===== config.mk =====
export PLATFORM = asap7
export DESIGN_NAME = alu_result_stage_flat
export DESIGN_NICKNAME = d
export VERILOG_FILES = /design/src/rtl/alu_result_stage_if.sv /design/src/rtl/alu_result_stage.sv /design/src/flat_wrapper.sv
export SDC_FILE = /design/constraint.sdc
export NUM_CORES = 1
export LEC_CHECK = 0
export ABC_AREA = 1
export BUFFER_PORTS_ARGS = -buffer_cell BUFx4_ASAP7_75t_R
export CAP_MARGIN = 15
export CORE_UTILIZATION = 25
export CORNER = TC
export DETAILED_ROUTE_END_ITERATION = 8
export PLACE_DENSITY = 0.42
export SLEW_MARGIN = 20
export SYNTH_ARGS = -nofsm -noshare
export SYNTH_HDL_FRONTEND = slang
export SYNTH_SLANG_ARGS = --single-unit

===== constraint.sdc =====
# times in ps, capacitances in fF
create_clock -name clk -period 650 [get_ports clk]
set_clock_uncertainty 15 [all_clocks]
set_input_delay 65 -clock clk [delete_from_list [all_inputs] [get_ports clk]]
set_output_delay 65 -clock clk [all_outputs]
set_load 5 [all_outputs]

===== src/rtl/alu_result_stage_if.sv =====
// Handshake bundle for the EX->MEM result stage: the ALU-side input and MEM-side output.
// The stage itself uses the slave modport; whatever drives it uses master.
interface alu_result_stage_if #(
    parameter int DATA_W  = 32,
    parameter int PC_W    = 32,
    parameter int RADDR_W = 5
);
    logic               in_valid;
    logic               in_ready;
    logic [DATA_W-1:0]  in_result;
    logic               in_ovf;
    logic               in_ovf_en;
    logic [DATA_W-1:0]  in_store;
    logic [RADDR_W-1:0] in_waddr;
    logic [2:0]         in_ctrl;
    logic [PC_W-1:0]    in_pc;

    logic               out_valid;
    logic               out_ready;
    logic [DATA_W-1:0]  out_result;
    logic [DATA_W-1:0]  out_store;
    logic [RADDR_W-1:0] out_waddr;
    logic [2:0]         out_ctrl;
    logic [PC_W-1:0]    out_pc;
    logic               exc_req;
    logic [PC_W-1:0]    exc_epc;

    modport slave (
        input  in_valid, in_result, in_ovf, in_ovf_en, in_store, in_waddr, in_ctrl, in_pc,
        output in_ready,
        output out_valid, out_result, out_store, out_waddr, out_ctrl, out_pc, exc_req, exc_epc,
        input  out_ready
    );

    modport master (
        output in_valid, in_result, in_ovf, in_ovf_en, in_store, in_waddr, in_ctrl, in_pc,
        input  in_ready,
        input  out_valid, out_result, out_store, out_waddr, out_ctrl, out_pc, exc_req, exc_epc,
        output out_ready
    );
endinterface


===== src/rtl/alu_result_stage.sv =====
// EX->MEM register stage with a main+skid buffer so in_ready is registered, and
// precise overflow traps that kill the trapping entry's side effects and squash younger ones.
module alu_result_stage #(
    parameter int DATA_W  = 32,
    parameter int PC_W    = 32,
    parameter int RADDR_W = 5
) (
    input  logic               clk,
    input  logic               reset,
    input  logic               flush,
    alu_result_stage_if.slave  bus
);
    typedef struct packed {
        logic               exc;
        logic [2:0]         ctrl;
        logic [RADDR_W-1:0] waddr;
        logic [PC_W-1:0]    pc;
        logic [DATA_W-1:0]  store;
        logic [DATA_W-1:0]  result;
    } entry_t;

    entry_t main_q;
    entry_t skid_q;
    entry_t in_entry;
    logic   main_valid;
    logic   skid_valid;
    logic   exc_pending;
    logic   trap;
    logic   acc_in;
    logic   acc_out;
    logic   keep_in;
    logic   exc_req;

    // A trapping entry keeps its PC for the EPC but loses reg/mem write enables.
    always_comb begin
        in_entry        = '0;
        trap            = bus.in_ovf & bus.in_ovf_en;
        in_entry.exc    = trap;
        in_entry.ctrl   = trap ? 3'b000 : bus.in_ctrl;
        in_entry.waddr  = bus.in_waddr;
        in_entry.pc     = bus.in_pc;
        in_entry.store  = bus.in_store;
        in_entry.result = bus.in_result;
    end

    assign acc_in  = bus.in_valid & ~skid_valid;
    assign acc_out = main_valid & bus.out_ready;
    assign keep_in = acc_in & ~exc_pending;

    always_ff @(posedge clk) begin
        if (reset || flush) begin
            main_valid  <= 1'b0;
            skid_valid  <= 1'b0;
            exc_pending <= 1'b0;
            main_q      <= '0;
            skid_q      <= '0;
        end else begin
            if (acc_in && trap) begin
                exc_pending <= 1'b1;
            end
            if (!main_valid) begin
                if (keep_in) begin
                    main_q     <= in_entry;
                    main_valid <= 1'b1;
                end
            end else if (acc_out) begin
                // skid is always older than anything arriving this cycle
                if (skid_valid) begin
                    main_q     <= skid_q;
                    skid_valid <= 1'b0;
                end else if (keep_in) begin
                    main_q <= in_entry;
                end else begin
                    main_valid <= 1'b0;
                end
            end else if (keep_in) begin
                skid_q     <= in_entry;
                skid_valid <= 1'b1;
            end
        end
    end

    assign exc_req        = main_valid & main_q.exc;
    assign bus.in_ready   = ~skid_valid;
    assign bus.out_valid  = main_valid;
    assign bus.out_result = main_q.result;
    assign bus.out_store  = main_q.store;
    assign bus.out_waddr  = main_q.waddr;
    assign bus.out_ctrl   = main_q.ctrl;
    assign bus.out_pc     = main_q.pc;
    assign bus.exc_req    = exc_req;
    assign bus.exc_epc    = exc_req ? main_q.pc : '0;
endmodule


===== src/flat_wrapper.sv =====
// flat-port wrapper written by rule: the top's interface ports become plain ports
module alu_result_stage_flat 
#(
    parameter int DATA_W  = 32,
    parameter int PC_W    = 32,
    parameter int RADDR_W = 5
)
  (clk, reset, flush, bus_in_valid, bus_in_result, bus_in_ovf, bus_in_ovf_en, bus_in_store, bus_in_waddr, bus_in_ctrl, bus_in_pc, bus_in_ready, bus_out_valid, bus_out_result, bus_out_store, bus_out_waddr, bus_out_ctrl, bus_out_pc, bus_exc_req, bus_exc_epc, bus_out_ready);
  alu_result_stage_if #(.DATA_W(DATA_W), .PC_W(PC_W), .RADDR_W(RADDR_W)) bus_i ();
  input  logic clk;
  input  logic reset;
  input  logic flush;
  input wire logic [$bits(bus_i.in_valid)-1:0] bus_in_valid;
  input wire logic [$bits(bus_i.in_result)-1:0] bus_in_result;
  input wire logic [$bits(bus_i.in_ovf)-1:0] bus_in_ovf;
  input wire logic [$bits(bus_i.in_ovf_en)-1:0] bus_in_ovf_en;
  input wire logic [$bits(bus_i.in_store)-1:0] bus_in_store;
  input wire logic [$bits(bus_i.in_waddr)-1:0] bus_in_waddr;
  input wire logic [$bits(bus_i.in_ctrl)-1:0] bus_in_ctrl;
  input wire logic [$bits(bus_i.in_pc)-1:0] bus_in_pc;
  output wire logic [$bits(bus_i.in_ready)-1:0] bus_in_ready;
  output wire logic [$bits(bus_i.out_valid)-1:0] bus_out_valid;
  output wire logic [$bits(bus_i.out_result)-1:0] bus_out_result;
  output wire logic [$bits(bus_i.out_store)-1:0] bus_out_store;
  output wire logic [$bits(bus_i.out_waddr)-1:0] bus_out_waddr;
  output wire logic [$bits(bus_i.out_ctrl)-1:0] bus_out_ctrl;
  output wire logic [$bits(bus_i.out_pc)-1:0] bus_out_pc;
  output wire logic [$bits(bus_i.exc_req)-1:0] bus_exc_req;
  output wire logic [$bits(bus_i.exc_epc)-1:0] bus_exc_epc;
  input wire logic [$bits(bus_i.out_ready)-1:0] bus_out_ready;
  assign bus_i.in_valid = bus_in_valid;
  assign bus_i.in_result = bus_in_result;
  assign bus_i.in_ovf = bus_in_ovf;
  assign bus_i.in_ovf_en = bus_in_ovf_en;
  assign bus_i.in_store = bus_in_store;
  assign bus_i.in_waddr = bus_in_waddr;
  assign bus_i.in_ctrl = bus_in_ctrl;
  assign bus_i.in_pc = bus_in_pc;
  assign bus_in_ready = bus_i.in_ready;
  assign bus_out_valid = bus_i.out_valid;
  assign bus_out_result = bus_i.out_result;
  assign bus_out_store = bus_i.out_store;
  assign bus_out_waddr = bus_i.out_waddr;
  assign bus_out_ctrl = bus_i.out_ctrl;
  assign bus_out_pc = bus_i.out_pc;
  assign bus_exc_req = bus_i.exc_req;
  assign bus_exc_epc = bus_i.exc_epc;
  assign bus_i.out_ready = bus_out_ready;
  alu_result_stage #(.DATA_W(DATA_W), .PC_W(PC_W), .RADDR_W(RADDR_W)) u_core (.clk(clk), .reset(reset), .flush(flush), .bus(bus_i));
endmodule

===== asap7_excerpts/config.mk =====
# From asap7/config.mk (excerpt)
# The design's config.mk overrides what is set with ?=.
export DONT_USE_CELLS          = *x1p*_ASAP7* *xp*_ASAP7*
export DONT_USE_CELLS          += SDF* ICG*
export IO_PLACER_H             ?= M4
export IO_PLACER_V             ?= M5
export MIN_ROUTING_LAYER       ?= M2
export MIN_CLK_ROUTING_LAYER   ?= M4
export MAX_ROUTING_LAYER       ?= M7

===== asap7_excerpts/tech.lef =====
# From asap7/lef/asap7_tech_1x_201209.lef (excerpt)
LAYER M2
  TYPE ROUTING ;
  DIRECTION HORIZONTAL ;
  WIDTH 0.018 ;
  PITCH 0.045 0.036 ;
END M2
LAYER M3
  TYPE ROUTING ;
  DIRECTION VERTICAL ;
  PITCH 0.036 ;
  WIDTH 0.018 ;
END M3
LAYER M4
  TYPE ROUTING ;
  DIRECTION HORIZONTAL ;
  PITCH 0.048 ;
  WIDTH 0.024 ;
END M4
LAYER M5
  TYPE ROUTING ;
  DIRECTION VERTICAL ;
  PITCH 0.048 ;
  WIDTH 0.024 ;
END M5
LAYER M6
  TYPE ROUTING ;
  DIRECTION HORIZONTAL ;
  PITCH 0.064 ;
  WIDTH 0.032 ;
END M6
LAYER M7
  TYPE ROUTING ;
  DIRECTION VERTICAL ;
  PITCH 0.064 ;
  WIDTH 0.032 ;
  TYPE ROUTING ;
  DIRECTION VERTICAL ;
END M7
# From asap7/lef/asap7sc7p5t_28_R_1x_220121a.lef (excerpt)
SITE asap7sc7p5t
  CLASS CORE ;
  SIZE 0.054 BY 0.270 ;
END asap7sc7p5t

===== asap7_excerpts/setRC.tcl =====
# From asap7/setRC.tcl (excerpt)
# Resistance in kohm and capacitance in fF, per um of wire. Final timing uses extracted values instead.
set_layer_rc -layer M2 -resistance 4.62311E-02 -capacitance 1.84542E-01
set_layer_rc -layer M3 -resistance 3.63251E-02 -capacitance 1.53955E-01
set_layer_rc -layer M4 -resistance 2.03083E-02 -capacitance 1.89434E-01
set_layer_rc -layer M5 -resistance 1.93005E-02 -capacitance 1.71593E-01
set_layer_rc -layer M6 -resistance 1.18619E-02 -capacitance 1.76146E-01
set_layer_rc -layer M7 -resistance 1.25311E-02 -capacitance 1.47030E-01
set_wire_rc -signal -resistance 3.23151E-02 -capacitance 1.73323E-01
set_wire_rc -clock -resistance 5.13971E-02 -capacitance 1.44549E-01

===== asap7_excerpts/cells.lib =====
/* Excerpt of the cell library that the flow read, with its values unchanged. It holds, for a
   selection of cell families, the type with the most instances after synthesis of run 1. It also
   covers part of the worst setup path after synthesis of run 1. Some of that path's arcs have their
   delay table, with only the index points near the path's slews and loads. All files have the units
   and conditions of the first. Everything else is left out. */
/* asap7/lib/NLDM/asap7sc7p5t_AO_RVT_TT_nldm_211120.lib.gz */
library (asap7sc7p5t_AO_RVT_TT_nldm_211120) {
  delay_model : table_lookup;
  capacitive_load_unit (1,ff);
  leakage_power_unit : "1pW";
  time_unit : "1ps";
  voltage_unit : "1V";
  input_threshold_pct_fall : 50;
  input_threshold_pct_rise : 50;
  nom_temperature : 25;
  nom_voltage : 0.7;
  output_threshold_pct_fall : 50;
  output_threshold_pct_rise : 50;
  slew_lower_threshold_pct_fall : 10;
  slew_lower_threshold_pct_rise : 10;
  slew_upper_threshold_pct_fall : 90;
  slew_upper_threshold_pct_rise : 90;
  operating_conditions (PVT_0P7V_25C) {
    process : 1;
    temperature : 25;
    voltage : 0.7;
  }
  lu_table_template (delay_template_7x7_x1) {
    variable_1 : input_net_transition;
    variable_2 : total_output_net_capacitance;
  }
  cell (AOI21x1_ASAP7_75t_R) {
    area : 0.11664;
    pin (Y) {
      direction : output;
      function : "(!A1 * !B) + (!A2 * !B)";
      timing () {
        related_pin : "A1";
        timing_sense : negative_unate;
        timing_type : combinational;
        cell_fall (delay_template_7x7_x1) {
          index_1 ("10, 20");
          index_2 ("1.44, 2.88, 5.76, 11.52");
          values ( \
            "11.6793, 15.8575, 24.0835, 40.409", \
            "14.8763, 19.2206, 27.3657, 43.7184" \
          );
        }
      }
    }
    pin (A1) {
      direction : input;
      capacitance : 1.11252;
    }
    pin (A2) {
      direction : input;
      capacitance : 0.963289;
    }
    pin (B) {
      direction : input;
      capacitance : 1.13437;
    }
  }
}
/* asap7/lib/NLDM/asap7sc7p5t_INVBUF_RVT_TT_nldm_220122.lib.gz */
library (asap7sc7p5t_INVBUF_RVT_TT_nldm_211120) {
  lu_table_template (delay_template_7x7_x1) {
    variable_1 : input_net_transition;
    variable_2 : total_output_net_capacitance;
  }
  cell (BUFx2_ASAP7_75t_R) {
    area : 0.0729;
    leakage_power () {
      value : 136.426;
    }
    pin (Y) {
      direction : output;
      function : "A";
      timing () {
        related_pin : "A";
        timing_sense : positive_unate;
        timing_type : combinational;
        cell_rise (delay_template_7x7_x1) {
          index_1 ("40, 80, 160");
          index_2 ("2.88, 5.76");
          values ( \
            "31.04, 37.1229", \
            "38.488, 44.615", \
            "48.4698, 54.6971" \
          );
        }
      }
    }
    pin (A) {
      direction : input;
      capacitance : 0.534279;
    }
  }
  cell (BUFx3_ASAP7_75t_R) {
    area : 0.08748;
    pin (Y) {
      direction : output;
      function : "A";
      timing () {
        related_pin : "A";
        timing_sense : positive_unate;
        timing_type : combinational;
        cell_rise (delay_template_7x7_x1) {
          index_1 ("20, 40");
          index_2 ("5.76, 11.52");
          values ( \
            "26.961, 34.7612", \
            "32.3295, 40.228" \
          );
        }
      }
    }
    pin (A) {
      direction : input;
      capacitance : 0.62959;
    }
  }
  cell (INVx1_ASAP7_75t_R) {
    area : 0.04374;
    leakage_power () {
      value : 51.1588;
    }
    pin (Y) {
      direction : output;
      function : "!A";
    }
    pin (A) {
      direction : input;
      capacitance : 0.619928;
    }
  }
  cell (INVx2_ASAP7_75t_R) {
    area : 0.05832;
    pin (Y) {
      direction : output;
      function : "!A";
      timing () {
        related_pin : "A";
        timing_sense : negative_unate;
        timing_type : combinational;
        cell_rise (delay_template_7x7_x1) {
          index_1 ("20, 40");
          index_2 ("1.44, 2.88");
          values ( \
            "11.0707, 14.8192", \
            "14.8689, 20.0835" \
          );
        }
      }
    }
    pin (A) {
      direction : input;
      capacitance : 1.19281;
    }
  }
}
/* asap7/lib/NLDM/asap7sc7p5t_SEQ_RVT_TT_nldm_220123.lib */
library (asap7sc7p5t_SEQ_RVT_TT_nldm_220123) {
  lu_table_template (delay_template_7x7) {
    variable_1 : input_net_transition;
    variable_2 : total_output_net_capacitance;
  }
  cell (DFFHQNx1_ASAP7_75t_R) {
    area : 0.2916;
    leakage_power () {
      value : 229.737;
    }
    pin (QN) {
      direction : output;
      function : "IQN";
      timing () {
        related_pin : "CLK";
        timing_sense : non_unate;
        timing_type : rising_edge;
        cell_rise (delay_template_7x7) {
          index_1 ("5, 10");
          index_2 ("2.88, 5.76, 11.52");
          values ( \
            "59.6949, 73.0025, 96.6372", \
            "61.4278, 74.7336, 98.3684" \
          );
        }
      }
    }
    pin (CLK) {
      direction : input;
      capacitance : 0.474736;
    }
    pin (D) {
      direction : input;
      capacitance : 0.558822;
    }
    ff (IQN,IQNN) {
      clocked_on : "CLK";
      next_state : "!D";
    }
  }
}
/* asap7/lib/NLDM/asap7sc7p5t_SIMPLE_RVT_TT_nldm_211120.lib.gz */
library (asap7sc7p5t_SIMPLE_RVT_TT_nldm_211120) {
  lu_table_template (delay_template_7x7_x1) {
    variable_1 : input_net_transition;
    variable_2 : total_output_net_capacitance;
  }
  cell (NOR2x1_ASAP7_75t_R) {
    area : 0.08748;
    pin (Y) {
      direction : output;
      function : "(!A * !B)";
      timing () {
        related_pin : "B";
        timing_sense : negative_unate;
        timing_type : combinational;
        cell_fall (delay_template_7x7_x1) {
          index_1 ("20, 40");
          index_2 ("0.72, 1.44");
          values ( \
            "11.6821, 14.8341", \
            "15.2783, 19.5744" \
          );
        }
      }
    }
    pin (A) {
      direction : input;
      capacitance : 1.00136;
    }
    pin (B) {
      direction : input;
      capacitance : 1.01718;
    }
  }
}

### Word-level counts from Yosys, hierarchy flattened

Index checks and enable logic that the tools add are counted.

| word-level totals | value |
|---|---|
| output and inout port bits | 139 |
| flip-flop bits (word level) | 213 |

| operators by class | value |
|---|---|
| bitwise gates (word level) | 8 |
| eq/ne operators | 1 |
| mux-type cells | 12 |
| reduce and logical (&&, ||, !) cells | 5 |

Operators by type and width:

| cell | count |
|---|---|
| $mux W105 | 4 |
| $mux W32 | 1 |
| $mux W1 | 6 |
| $and A1 B1 Y1 | 5 |
| $mux W3 | 1 |
| $not A1 Y1 | 3 |
| $reduce_and A3 Y1 | 1 |
| $ne A2 B2 Y1 const B | 1 |
| $reduce_and A2 Y1 | 1 |
| $reduce_bool A2 Y1 | 1 |
| $logic_and A1 B1 Y1 | 1 |
| $logic_or A1 B1 Y1 | 1 |

### Depth between registers and ports, before layout

Gate-level depths: netlist of run 1.

| depth | value |
|---|---|
| depth in word-level cells | 7 |
| mapped depth | 9 |
| gate-level depth less buffers | 6 |

### Least setup slack after synthesis of run 1

Ideal clock, no wire load.

| path | value |
|---|---|
| path kind | reg2reg |
| start point | register u_core.skid_valid |
| end point | register u_core.main_q (netlist bit u_core.bus.out_result[0]) |
| data required time | 614.4 ps |
| path buffers | 3 |
| cell stages (with the launch flop) | 10 |
| arrival time | 279.8 ps |
| setup slack | 334.6 ps |
| library setup time | 20.6 ps |
| cell sequence | DFFHQNx1 -> BUFx2 -> NOR2x2 -> INVx1 -> AOI21x1 -> INVx2 -> BUFx3 -> BUFx3 -> NOR2x1 -> NOR2x1 |

| between the ends | value |
|---|---|
| word-level cells in the longest chain between the ends | 7 |

Ends and longest elaborated chain:

| item | RTL line | RTL |
|---|---|---|
| start, declared | alu_result_stage.sv:26 | `logic skid_valid;` |
| start signal, assigned | alu_result_stage.sv:53 | `skid_valid <= 1'b0;` |
| start signal, assigned | alu_result_stage.sv:70 | `skid_valid <= 1'b0;` |
| start signal, assigned | alu_result_stage.sv:78 | `skid_valid <= 1'b1;` |
| $not A1 Y1 | alu_result_stage.sv:46 | `assign acc_in = bus.in_valid & ~skid_valid;` |
| $and A1 B1 Y1 | alu_result_stage.sv:46 |  |
| $and A1 B1 Y1 | alu_result_stage.sv:48 | `assign keep_in = acc_in & ~exc_pending;` |
| $mux W105 | - |  |
| $mux W105 | alu_result_stage.sv:68 | `if (skid_valid) begin` |
| $mux W105 | alu_result_stage.sv:66 | `end else if (acc_out) begin` |
| $mux W105 * | alu_result_stage.sv:61 | `if (!main_valid) begin` |
| end signal, assigned | alu_result_stage.sv:63 | `main_q <= in_entry;` |
| end signal, assigned | alu_result_stage.sv:69 | `main_q <= skid_q;` |
| end signal, assigned | alu_result_stage.sv:72 | `main_q <= in_entry;` |
| end, declared | alu_result_stage.sv:22 | `entry_t main_q;` |

Every way passes the cells marked *; elsewhere a longest branch is shown, timed or not. The select of a mux whose other input is x is not followed.
A chain may end at the register's enable or synchronous reset.

### Worst setup path after layout of run 1

| path | value |
|---|---|
| start point | register u_core.skid_valid |
| end point | register u_core.main_q (netlist bit u_core.bus.out_store[12]) |

Same word-level chain as after synthesis.

### Cells and area after synthesis of run 1, for the excerpt's cell types

Cells by type:

| library cell | count | total area (um^2) |
|---|---|---|
| INVx1 | 318 | 13.909 |
| DFFHQNx1 | 213 | 62.111 |
| BUFx2 | 213 | 15.528 |
| NOR2x1 | 212 | 18.546 |
| AOI21x1 | 110 | 12.830 |
| BUFx3 | 8 | 0.700 |
| INVx2 | 1 | 0.058 |
| other types (9) | 570 | 56.279 |
| total | 1645 | 179.961 |

### Slew, load and delay along the worst setup path after synthesis of run 1

Ideal clock, no wire load.

| launch | value |
|---|---|
| path kind | reg2reg |
| clock arrival at the launching flip-flop | 0.0 ps |

Arcs:

| library cell | pins | edge in and out | input transition (ps) | fanout | load capacitance (fF) | cell delay (ps) | output arrival (ps) |
|---|---|---|---|---|---|---|---|
| DFFHQNx1 | CLK -> QN | rise -> rise | 0.0 | 2 | 5.53 | 70.2 | 70.2 |
| BUFx2 | A -> Y | rise -> rise | 58.9 | 5 | 5.26 | 39.6 | 109.8 |
| NOR2x2 | A -> Y | rise -> fall | 27.9 | 8 | 4.36 | 21.3 | 131.1 |
| INVx1 | A -> Y | fall -> rise | 27.1 | 1 | 1.10 | 15.2 | 146.4 |
| AOI21x1 | A1 -> Y | rise -> fall | 17.2 | 7 | 4.49 | 22.9 | 169.2 |
| INVx2 | A -> Y | fall -> rise | 34.3 | 5 | 2.77 | 18.2 | 187.4 |
| BUFx3 | A -> Y | rise -> rise | 20.8 | 10 | 7.85 | 30.0 | 217.4 |
| BUFx3 | A -> Y | rise -> rise | 27.1 | 10 | 10.17 | 34.9 | 252.3 |
| NOR2x1 | B -> Y | rise -> fall | 33.9 | 1 | 1.00 | 15.7 | 268.0 |
| NOR2x1 | A -> Y | fall -> rise | 15.8 | 1 | 0.56 | 11.8 | 279.8 |

| at the end point | value |
|---|---|
| arrival time | 279.8 ps |
| data required time | 614.4 ps |
| setup slack | 334.6 ps |

==> results_dict.tcl, run 1 <==
set metrics [dict create \
    status "complete, no violations" \
    ys_ff_latch 213 \
    critPathMostFrequentCell "NOR2x1" \
    die_area_um2 831.1 \
    m4_length_um 293 \
    initial_utilization_pct 25.14 \
    yosysSeqAreaShare_pct 34.51 \
    critPathLaunchType "flip-flop" \
    layout.nets 1827 \
    worstMarginPinSlew_ps 317.6 \
    slowest_stage "DFFHQNx1" \
    yosysMostFrequentCell "INVx1" \
    htreeDepth 1 \
    synth_area_um2 180.0 \
    critical-path-max-stage-delay_ps 79 \
    wl_um 4408 \
    wl_per_cell_um 2.233 \
    crit_chain "NOR2x2 -> INVx1 -> AOI21x1 -> INVx5 -> BUFx10 -> NOR2x1 -> NOR2x1" \
    grt_max_degree 113 \
    viasPerCell 6.268 \
    post-cts-setup-buffers 0 \
    max-cap-violations 0 \
    place_area_um2 198.9 \
    critPathArrivalTime_ps 450 \
    synth_cell_types 16 \
    synth_common_cells "INVx1 (318), BUFx2 (213), DFFHQNx1 (213)" \
    synth_top_area_share_pct 34.51 \
    die_y_um 28.83 \
    clock_latency_ps 86 \
    fin_hold_ws_ps 9.697 \
    num_vias 12370 \
    syn-num-nets 1756 \
    setup_viol_count_final 0 \
    clk_pin_slew_ps 16 \
    dp_hpwl_um 2806 \
    drive_gt1_share_pct 19.70 \
    p_per_area_nw_per_um2 4405 \
    antenna_left 0 \
    slew_viol_final 0 \
    fin_ws_ps 253.9 \
    synth_cells 1645 \
    max_freq_ghz 2.524 \
    cp.required_ps 704 \
    synth_ff_type "DFFHQNx1" \
    first_iter_violations 167 \
    diodes 0 \
    yosysWarnings 1 \
    final_area_um2 207.3 \
    cts.path.max_buffers 3 \
    fin_crit_sh_pct 60.94 \
    critPathKind "flip-flop to flip-flop" \
    hold_violations 0 \
    wirelength_m2_um 1889 \
    grt.total_usage_pct 6.317 \
    yosysTopAreaCell "DFFHQNx1" \
    row_count 99 \
    worstPathMaxFanout 57 \
    slew_headroom_pct 0.7411 \
    place_ws_ps 241.1 \
    cts_buffers 16 \
    power.leakage_uw 0.1911 \
    die_w_um 28.83 \
    place.port_buffers 249 \
    hold_depth 4 \
    pin_count 250 \
    worstSetupEndpointType "flip-flop" \
    power_uw 913.2 \
    async_flop_share_pct 0 \
    finalSetupTns_ps 0 \
    synth_area_leaders "DFFHQNx1 (35%), OAI21x1 (14%), NOR2x1 (10%)" \
    gp_congestion 0.5075 \
    ir_drop_mv 2.113 \
    drc 0 \
    wl_m3_um 1999 \
    cts_tree "built" \
    avgSynthCellArea_um2 0.1094 \
    grt_remaining_overflow 0 \
    ctsRootBufferMaster "BUFx8" \
    grt_pass1_vias 11800 \
    min_path_type "input port to flip-flop" \
    cts.sinks 213 \
    drt_first_pass_iters 4 \
    rsz0062_at_grt "false" \
    area_growth_pct 15.21 \
    core_area_um2 715.9 \
    r2r_cells 7 \
    grt_pass1_wl_um 6671 \
    period_needed_ps 396.1 \
]
[layout by cell type, fill, tap and decap left out, types with 6 or more instances in the layout]
cell      instances
INVx1           316
BUFx4           249
DFFHQNx1        213
NOR2x1          212
OAI21x1         210
NAND2x1         112
AOI21x1         110
AO21x1          106
OR3x1           102
AND2x2           33
BUFx16f          18
BUFx3            11
BUFx2             6
[power breakdown]
part | switching, uW | total (uW) | internal, uW
sequential | 2.97 | 406 | 403
clock | 151 | 344 | 192
combinational | 104 | 164 | 59.3
total | 258 | 913 | 655
[state kept, by name, indices dropped and copies added, names as in the netlist]
| name | cells |
|---|---|
| u_core.skid_q | 105 |
| u_core.bus.out_pc | 32 |
| u_core.bus.out_result | 32 |
| u_core.bus.out_store | 32 |
| u_core.bus.out_waddr | 5 |
| u_core.bus.out_ctrl | 3 |
| u_core.bus.out_valid | 1 |
| u_core.exc_pending | 1 |
| u_core.main_q | 1 |
| u_core.skid_valid | 1 |
[timing repair]
| action | 4_1_cts | 5_1_grt |
|---|---|---|
| hold endpoints to repair | 1 | 0 |
| gates resized for setup | 0 | 0 |
| hold buffers | 1 | 0 |
| endpoints found under the setup margin | 0 | 0 |
[critical path, delay by kind of cell, from the launching register on]
family	cells	cell delay (ps)
and+or+nand+nor	3	72
AOI/OAI and AO/OA	1	23
DFF	1	79
buffers and inverters	3	131
[worst paths after layout]
| kind | slack, ps | from | to |
|---|---|---|---|
| min | 10 | bus_in_result[10] | u_core.skid_q[10] |
| max reg2reg | 254 | u_core.skid_valid | u_core.bus.out_store[12] |
| min reg2reg | 51 | u_core.skid_q[102] | u_core.skid_q[102] |
| max | 254 | u_core.skid_valid | u_core.bus.out_store[12] |
[through the flow]
| stage | instances | utilization (%) |
|---|---|---|
| 5_1_grt | 1974 | 28.96 |
| 4_1_cts | 1968 | 28.66 |
| 2_1_floorplan | 1645 | - |
| 3_3_place_gp | 1938 | 27.72 |
| 3_5_place_dp | 1939 | 27.78 |
| 6_report | 1974 | 28.96 |
[cell families (layout without fill, tap and decap cells)]
| kind of cell | count (synthesis) | in the layout | synth area share [%] |
|---|---|---|---|
| simple gates | 465 | 465 | 22.76 |
| buf+inv | 540 | 621 | 16.78 |
| compound gates | 427 | 427 | 25.95 |
| flops | 213 | 213 | 34.51 |
[per-layer routing]
metal / vias up / global-route usage [%] / share of wire [%]
M5: 4 / 1.970 / 5.1
M7: - / 0 / 0
M3: 459 / 12.47 / 45
M4: 174 / 1.947 / 6.6
M6: 0 / 0 / 0
M2: 6657 / 14.44 / 43
M1: 5079 / - / -
[cell type report]
type,instances,area [um2]
clock inverters,1,0.07290
multi-input cells,892,87.66
repair buffers,274,30.03
well taps,248,7.232
fillers,3473,508.6
clock buffers,27,6.138
flip-flops and latches,213,62.11
inverters,319,14.08
No activity file was read; power rests on OpenSTA's default activity.
==> inputs of run 2 (changes only) <==
Settings changed: PLACE_DENSITY 0.42 to 0.43.
Clock period 650 ps to 345 ps, I/O delays scaled along.
==> results_dict.tcl, run 2 (synthesized netlist as in run 1, its figures left out) <==
set metrics [dict create \
    status "complete, no violations" \
    min_path_type "input port to flip-flop" \
    final_area_um2 221.2 \
    pin_count 250 \
    critPathLaunchType "flip-flop" \
    core_area_um2 715.9 \
    m4_length_um 320 \
    regMostFlops "u_core.skid_q" \
    worstPathMaxFanout 33 \
    ctsRootBufferMaster "BUFx8" \
    fin_hold_ws_ps 3.829 \
    wirelength_m2_um 1942 \
    place_area_um2 200.7 \
    slew_viol_final 0 \
    diodes 0 \
    top_layer_used "M5" \
    critPathKind "flip-flop to primary output" \
    worstHoldStart "bus_in_store[7]" \
    clock_latency_ps 83 \
    wl_per_cell_um 2.102 \
    grt_max_degree 110 \
    layout.nets 2038 \
    final_cell_mix "INVx1 (316), BUFx4 (249), NOR2x1 (212), DFFHQNx1 (212)" \
    finalSetupTns_ps 0 \
    max-cap-violations 0 \
    initial_utilization_pct 25.14 \
    rsz0062_at_grt "false" \
    setup_viol_count_final 0 \
    cts_buffers 15 \
    grt.total_usage_pct 6.652 \
    drt_first_pass_iters 4 \
    num_vias 13330 \
    r2r_cells 6 \
    worstMarginPinSlew_ps 194.7 \
    clk_pin_slew_ps 17 \
    grt_pass1_vias 13100 \
    grt_pass1_wl_um 7101 \
    die_w_um 28.83 \
    rrSetupSlack_ps 21 \
    min_to "u_core.skid_q[39]" \
    viasPerCell 6.112 \
    worstSetupEndpointType "primary output" \
    gp_congestion 0.5161 \
    drc 0 \
    power.leakage_uw 0.2023 \
    cts_tree "built" \
    hold_violations 0 \
    wl_m3_um 2162 \
    period_needed_ps 326.5 \
    cts.path.max_buffers 3 \
    cts.sinks 213 \
    rr_endpoint "u_core.skid_q[103]" \
    htreeDepth 1 \
    largest_reg_flops 105 \
    wl_um 4584 \
    cp.required_ps 296 \
    p_per_area_nw_per_um2 7668 \
    critPathArrivalTime_ps 277 \
    max_freq_ghz 3.063 \
    antenna_left 0 \
    dp_hpwl_um 2910 \
    hold_depth 5 \
    first_iter_violations 140 \
    fin_util_pct 30.90 \
    fin_crit_sh_pct 94.65 \
    r2r-start "u_core.skid_valid" \
    ir_drop_mv 4.082 \
    slew_headroom_pct 39.15 \
    area_growth_pct 22.91 \
    final_common_cell "INVx1" \
    grt_remaining_overflow 0 \
    die_area_um2 831.1 \
    die_y_um 28.83 \
    place.port_buffers 249 \
    drive_gt1_share_pct 28.35 \
    row_count 99 \
]
## run 2: how the worst max path moves through the flow
| stage | from | end | slack, ps | cells past startpoint |
|---|---|---|---|---|
| floorplan | u_core.skid_valid | u_core.bus.out_result[0] | 30 | 9 |
| global placement | u_core.skid_valid | u_core.skid_q[51] | 40 | 5 |
| CTS | u_core.bus.out_valid | bus_exc_epc[28] | 1 | 4 |
| detailed placement | u_core.skid_valid | u_core.skid_q[52] | 33 | 5 |
| finish | u_core.bus.out_valid | bus_exc_epc[28] | 18 | 4 |
| global route | u_core.bus.out_valid | bus_exc_epc[28] | 2 | 4 |
## run 2: routing by layer
| layer | global-route usage [%] | vias to the layer above |
|---|---|---|
| M2 | 15.43 | 7138 |
| M4 | 1.845 | 156 |
| M1 | - | 5497 |
| M6 | 0 | 0 |
| M3 | 13.55 | 540 |
| M5 | 1.462 | 0 |
| M7 | 0 | - |
## run 2: area by class of cell
class | count | area [um2]
flip-flops and latches | 213 | 62.13
multi-input cells | 892 | 87.71
clock inverters | 3 | 0.2187
inverters | 319 | 14.08
clock buffers | 20 | 5.001
fillers | 3506 | 494.7
repair buffers | 486 | 44.82
well taps | 248 | 7.232
## run 2: timing repair
action | 4_1_cts | 5_1_grt
setup endpoints to repair | 33 | 25
pin swaps | 0 | 1
endpoints found under the hold margin | 212 | 0
hold buffers | 207 | 0
setup buffers | 1 | 0
gates resized for setup | 2 | 4
cloned | 0 | 0
## run 2: stage by stage
stage               power (uW)  cells  worst slack [ps]
global route              1756   2181             1.626
floorplan                 1023   1645             29.61
detailed placement        1101   1950             32.84
CTS                       1719   2181             1.473
global placement          1102   1950             39.66
finish                    1696   2181             18.47
## run 2: critical path, cell delays in order (launching register included)
cell	delay [ps]
DFFHQNx2	60
NOR2x1	17
BUFx6f	25
AND2x2	38
BUFx4	31
## run 2: power by group
group / internal [uW] / switching [uW]
registers: 758 / 5.46
clock network: 305 / 279
logic: 140 / 209
total: 1200 / 493
==> inputs of run 3 (changes only) <==
--- a/config.mk
+++ b/config.mk
@@ -10,2 +10,4 @@
 export CAP_MARGIN = 15
+export CELL_PAD_IN_SITES_DETAIL_PLACEMENT = 1
+export CELL_PAD_IN_SITES_GLOBAL_PLACEMENT = 1
 export CORE_UTILIZATION = 25
@@ -13,3 +15,4 @@
 export DETAILED_ROUTE_END_ITERATION = 8
-export PLACE_DENSITY = 0.43
+export PLACE_DENSITY = 0.53
+export RECOVER_POWER = 100
 export SLEW_MARGIN = 20
--- a/constraint.sdc
+++ b/constraint.sdc
@@ -5,2 +5,2 @@
 set_output_delay 34.5 -clock clk [all_outputs]
-set_load 5 [all_outputs]
+set_load 10 [all_outputs]
==> results_dict.tcl, run 3 (synthesized netlist as in run 1, its figures left out) <==
set metrics [dict create \
    ctsRootBufferMaster "BUFx8" \
    die_y_um 28.83 \
    clock_latency_ps 86 \
    r2r-start "u_core.bus.out_valid" \
    grt_pass1_wl_um 7307 \
    dp_cells 1954 \
    row_count 99 \
    wirelength_m2_um 1974 \
    htreeDepth 1 \
    rr_endpoint "u_core.bus.out_pc[14]" \
    worstMarginPinSlew_ps 246.2 \
    worstHoldStart "bus_in_waddr[3]" \
    cts_buffers 16 \
    critPathArrivalTime_ps 411 \
    p_comb_share_pct 21.5 \
    slew_headroom_pct 23.07 \
    grt_pass1_vias 13850 \
    setup_viol_count_final 23 \
    min_to "u_core.skid_q[99]" \
    antenna_left 0 \
    hold_violations 0 \
    rsz0062_at_grt "true" \
    cts.sinks 213 \
    die_w_um 28.83 \
    final_cell_mix "BUFx2 (324), INVx1 (316), DFFHQNx1 (212)" \
    cts.path.max_buffers 3 \
    pin_count 250 \
    num_vias 13480 \
    fillerInstances 4252 \
    drc 0 \
    m4_length_um 256 \
    drt_first_pass_iters 4 \
    ir_drop_mv 3.574 \
    power.switching_uw 538.0 \
    hold_depth 5 \
    cts_tree "built" \
    final_cells 2206 \
    power.share.sequential_pct 43.1 \
    diodes 0 \
    core_area_um2 715.9 \
    power.leakage_uw 0.2014 \
    grt_max_degree 209 \
    fin_crit_sh_pct 101.9 \
    place.port_buffers 249 \
    area_growth_pct 23.85 \
    r2r_cells 8 \
    critPathKind "flip-flop to flip-flop" \
    failed_checks "negative setup slack" \
    dp_hpwl_um 3052 \
    min_path_type "input port to flip-flop" \
    p_clk_share_pct 35.4 \
    regMostFlops "u_core.skid_q" \
    fin_ws_ps -6.678 \
    rrSetupSlack_ps -7 \
    initial_utilization_pct 25.14 \
    clk_pin_slew_ps 16 \
    p_int_uw 1237 \
    worstSetupEndpointType "flip-flop" \
    worstPathMaxFanout 106 \
    gp_congestion 0.5303 \
    fin_util_pct 31.13 \
    grt.total_usage_pct 6.818 \
    wl_m3_um 2384 \
    status "complete, but fails checks" \
    period_needed_ps 351.7 \
    p_per_area_nw_per_um2 7966 \
    die_area_um2 831.1 \
    wl_um 4792 \
    layout.nets 2059 \
    grt_remaining_overflow 0 \
    switching_share_pct 30.31 \
    slew_viol_final 0 \
    cp.required_ps 405 \
    viasPerCell 6.110 \
    max-cap-violations 0 \
    drive_gt1_share_pct 29.32 \
    max_freq_ghz 2.844 \
    wl_per_cell_um 2.172 \
    final_common_cell "BUFx2" \
    largest_reg_flops 105 \
    critPathLaunchType "flip-flop" \
    first_iter_violations 171 \
]
==> run 3: cell count changes in the layout (fill, tap and decap cells not counted), sizes merged <==
cell,change
BUF,+24
INV,+1
==> run 3: cell type report <==
class                      instances  area, um2  share of cell area, %
clock buffer                      24      5.657                  2.538
multi-input combinational        892      88.59                  39.75
clock inverter                     4     0.3208                 0.1439
timing repair buffer             506      44.88                  20.13
inverter                         319      14.08                  6.319
tap                              248      7.232                  3.245
sequential                       213      62.13                  27.87
==> run 3: critical path: stages (launching register included) <==
cell      delay, ps
DFFHQNx1         61
BUFx3            23
BUFx3            20
NOR2x2           12
BUFx10           53
NAND2x1          47
OAI21x1          20
NOR2x1           15
NOR2x1           14
==> run 3: what timing repair did <==
action,CTS,global route
endpoints found under the setup margin,33,151
pin swaps,2,25
hold buffers,211,1
setup buffers,1,3
gates resized for setup,20,17
cloned,0,6
endpoints found under the hold margin,213,1
==> run 3: routing by layer <==
layer / GRT usage (%) / share of wire, % / up-vias
M7: 0 / 0 / -
M6: 0 / 0 / 0
M5: 1.558 / 3.7 / 0
M4: 1.628 / 5.3 / 157
M3: 14.69 / 50 / 445
M2: 15.05 / 41 / 7334
M1: - / - / 5543
==> run 3: worst max path at each step <==
| stage | start | slack (ps) | cells past startpoint | to |
|---|---|---|---|---|
| final | u_core.bus.out_valid | -7 | 8 | u_core.bus.out_pc[14] |
| after global routing | u_core.main_q[104] | -8 | 4 | bus_exc_epc[15] |
| after CTS | u_core.main_q[104] | 0.4 | 4 | bus_exc_epc[30] |
| after detailed placement | u_core.skid_valid | 39 | 6 | u_core.bus.out_store[9] |
| after global placement | u_core.skid_valid | 45 | 6 | u_core.bus.out_store[9] |
| after floorplan | u_core.skid_valid | 2 | 9 | u_core.bus.out_result[0] |
==> run 3: through the flow <==
stage          worst slack [ps]  TNS [ps]  total power [uW]  hold WS [ps]  cell area [um2]
3_3_place_gp              44.61         0              1134         50.47            201.0
2_1_floorplan             2.156         0              1055         32.78            180.0
5_1_grt                  -7.665    -187.8              1836        0.4449            222.9
4_1_cts                  0.3653         0              1802       0.07917            223.3
6_report                 -6.678    -50.60              1775         2.756            222.9
3_5_place_dp              39.15         0              1134         51.36            201.0
==> run 3: power by group through the flow <==
stage	logic (uW)	registers [uW]	clock network, uW
6_report	381	765	629
4_1_cts	389	765	649
5_1_grt	402	763	671
3_3_place_gp	346	788	0
3_5_place_dp	347	788	0
2_1_floorplan	268	787	0
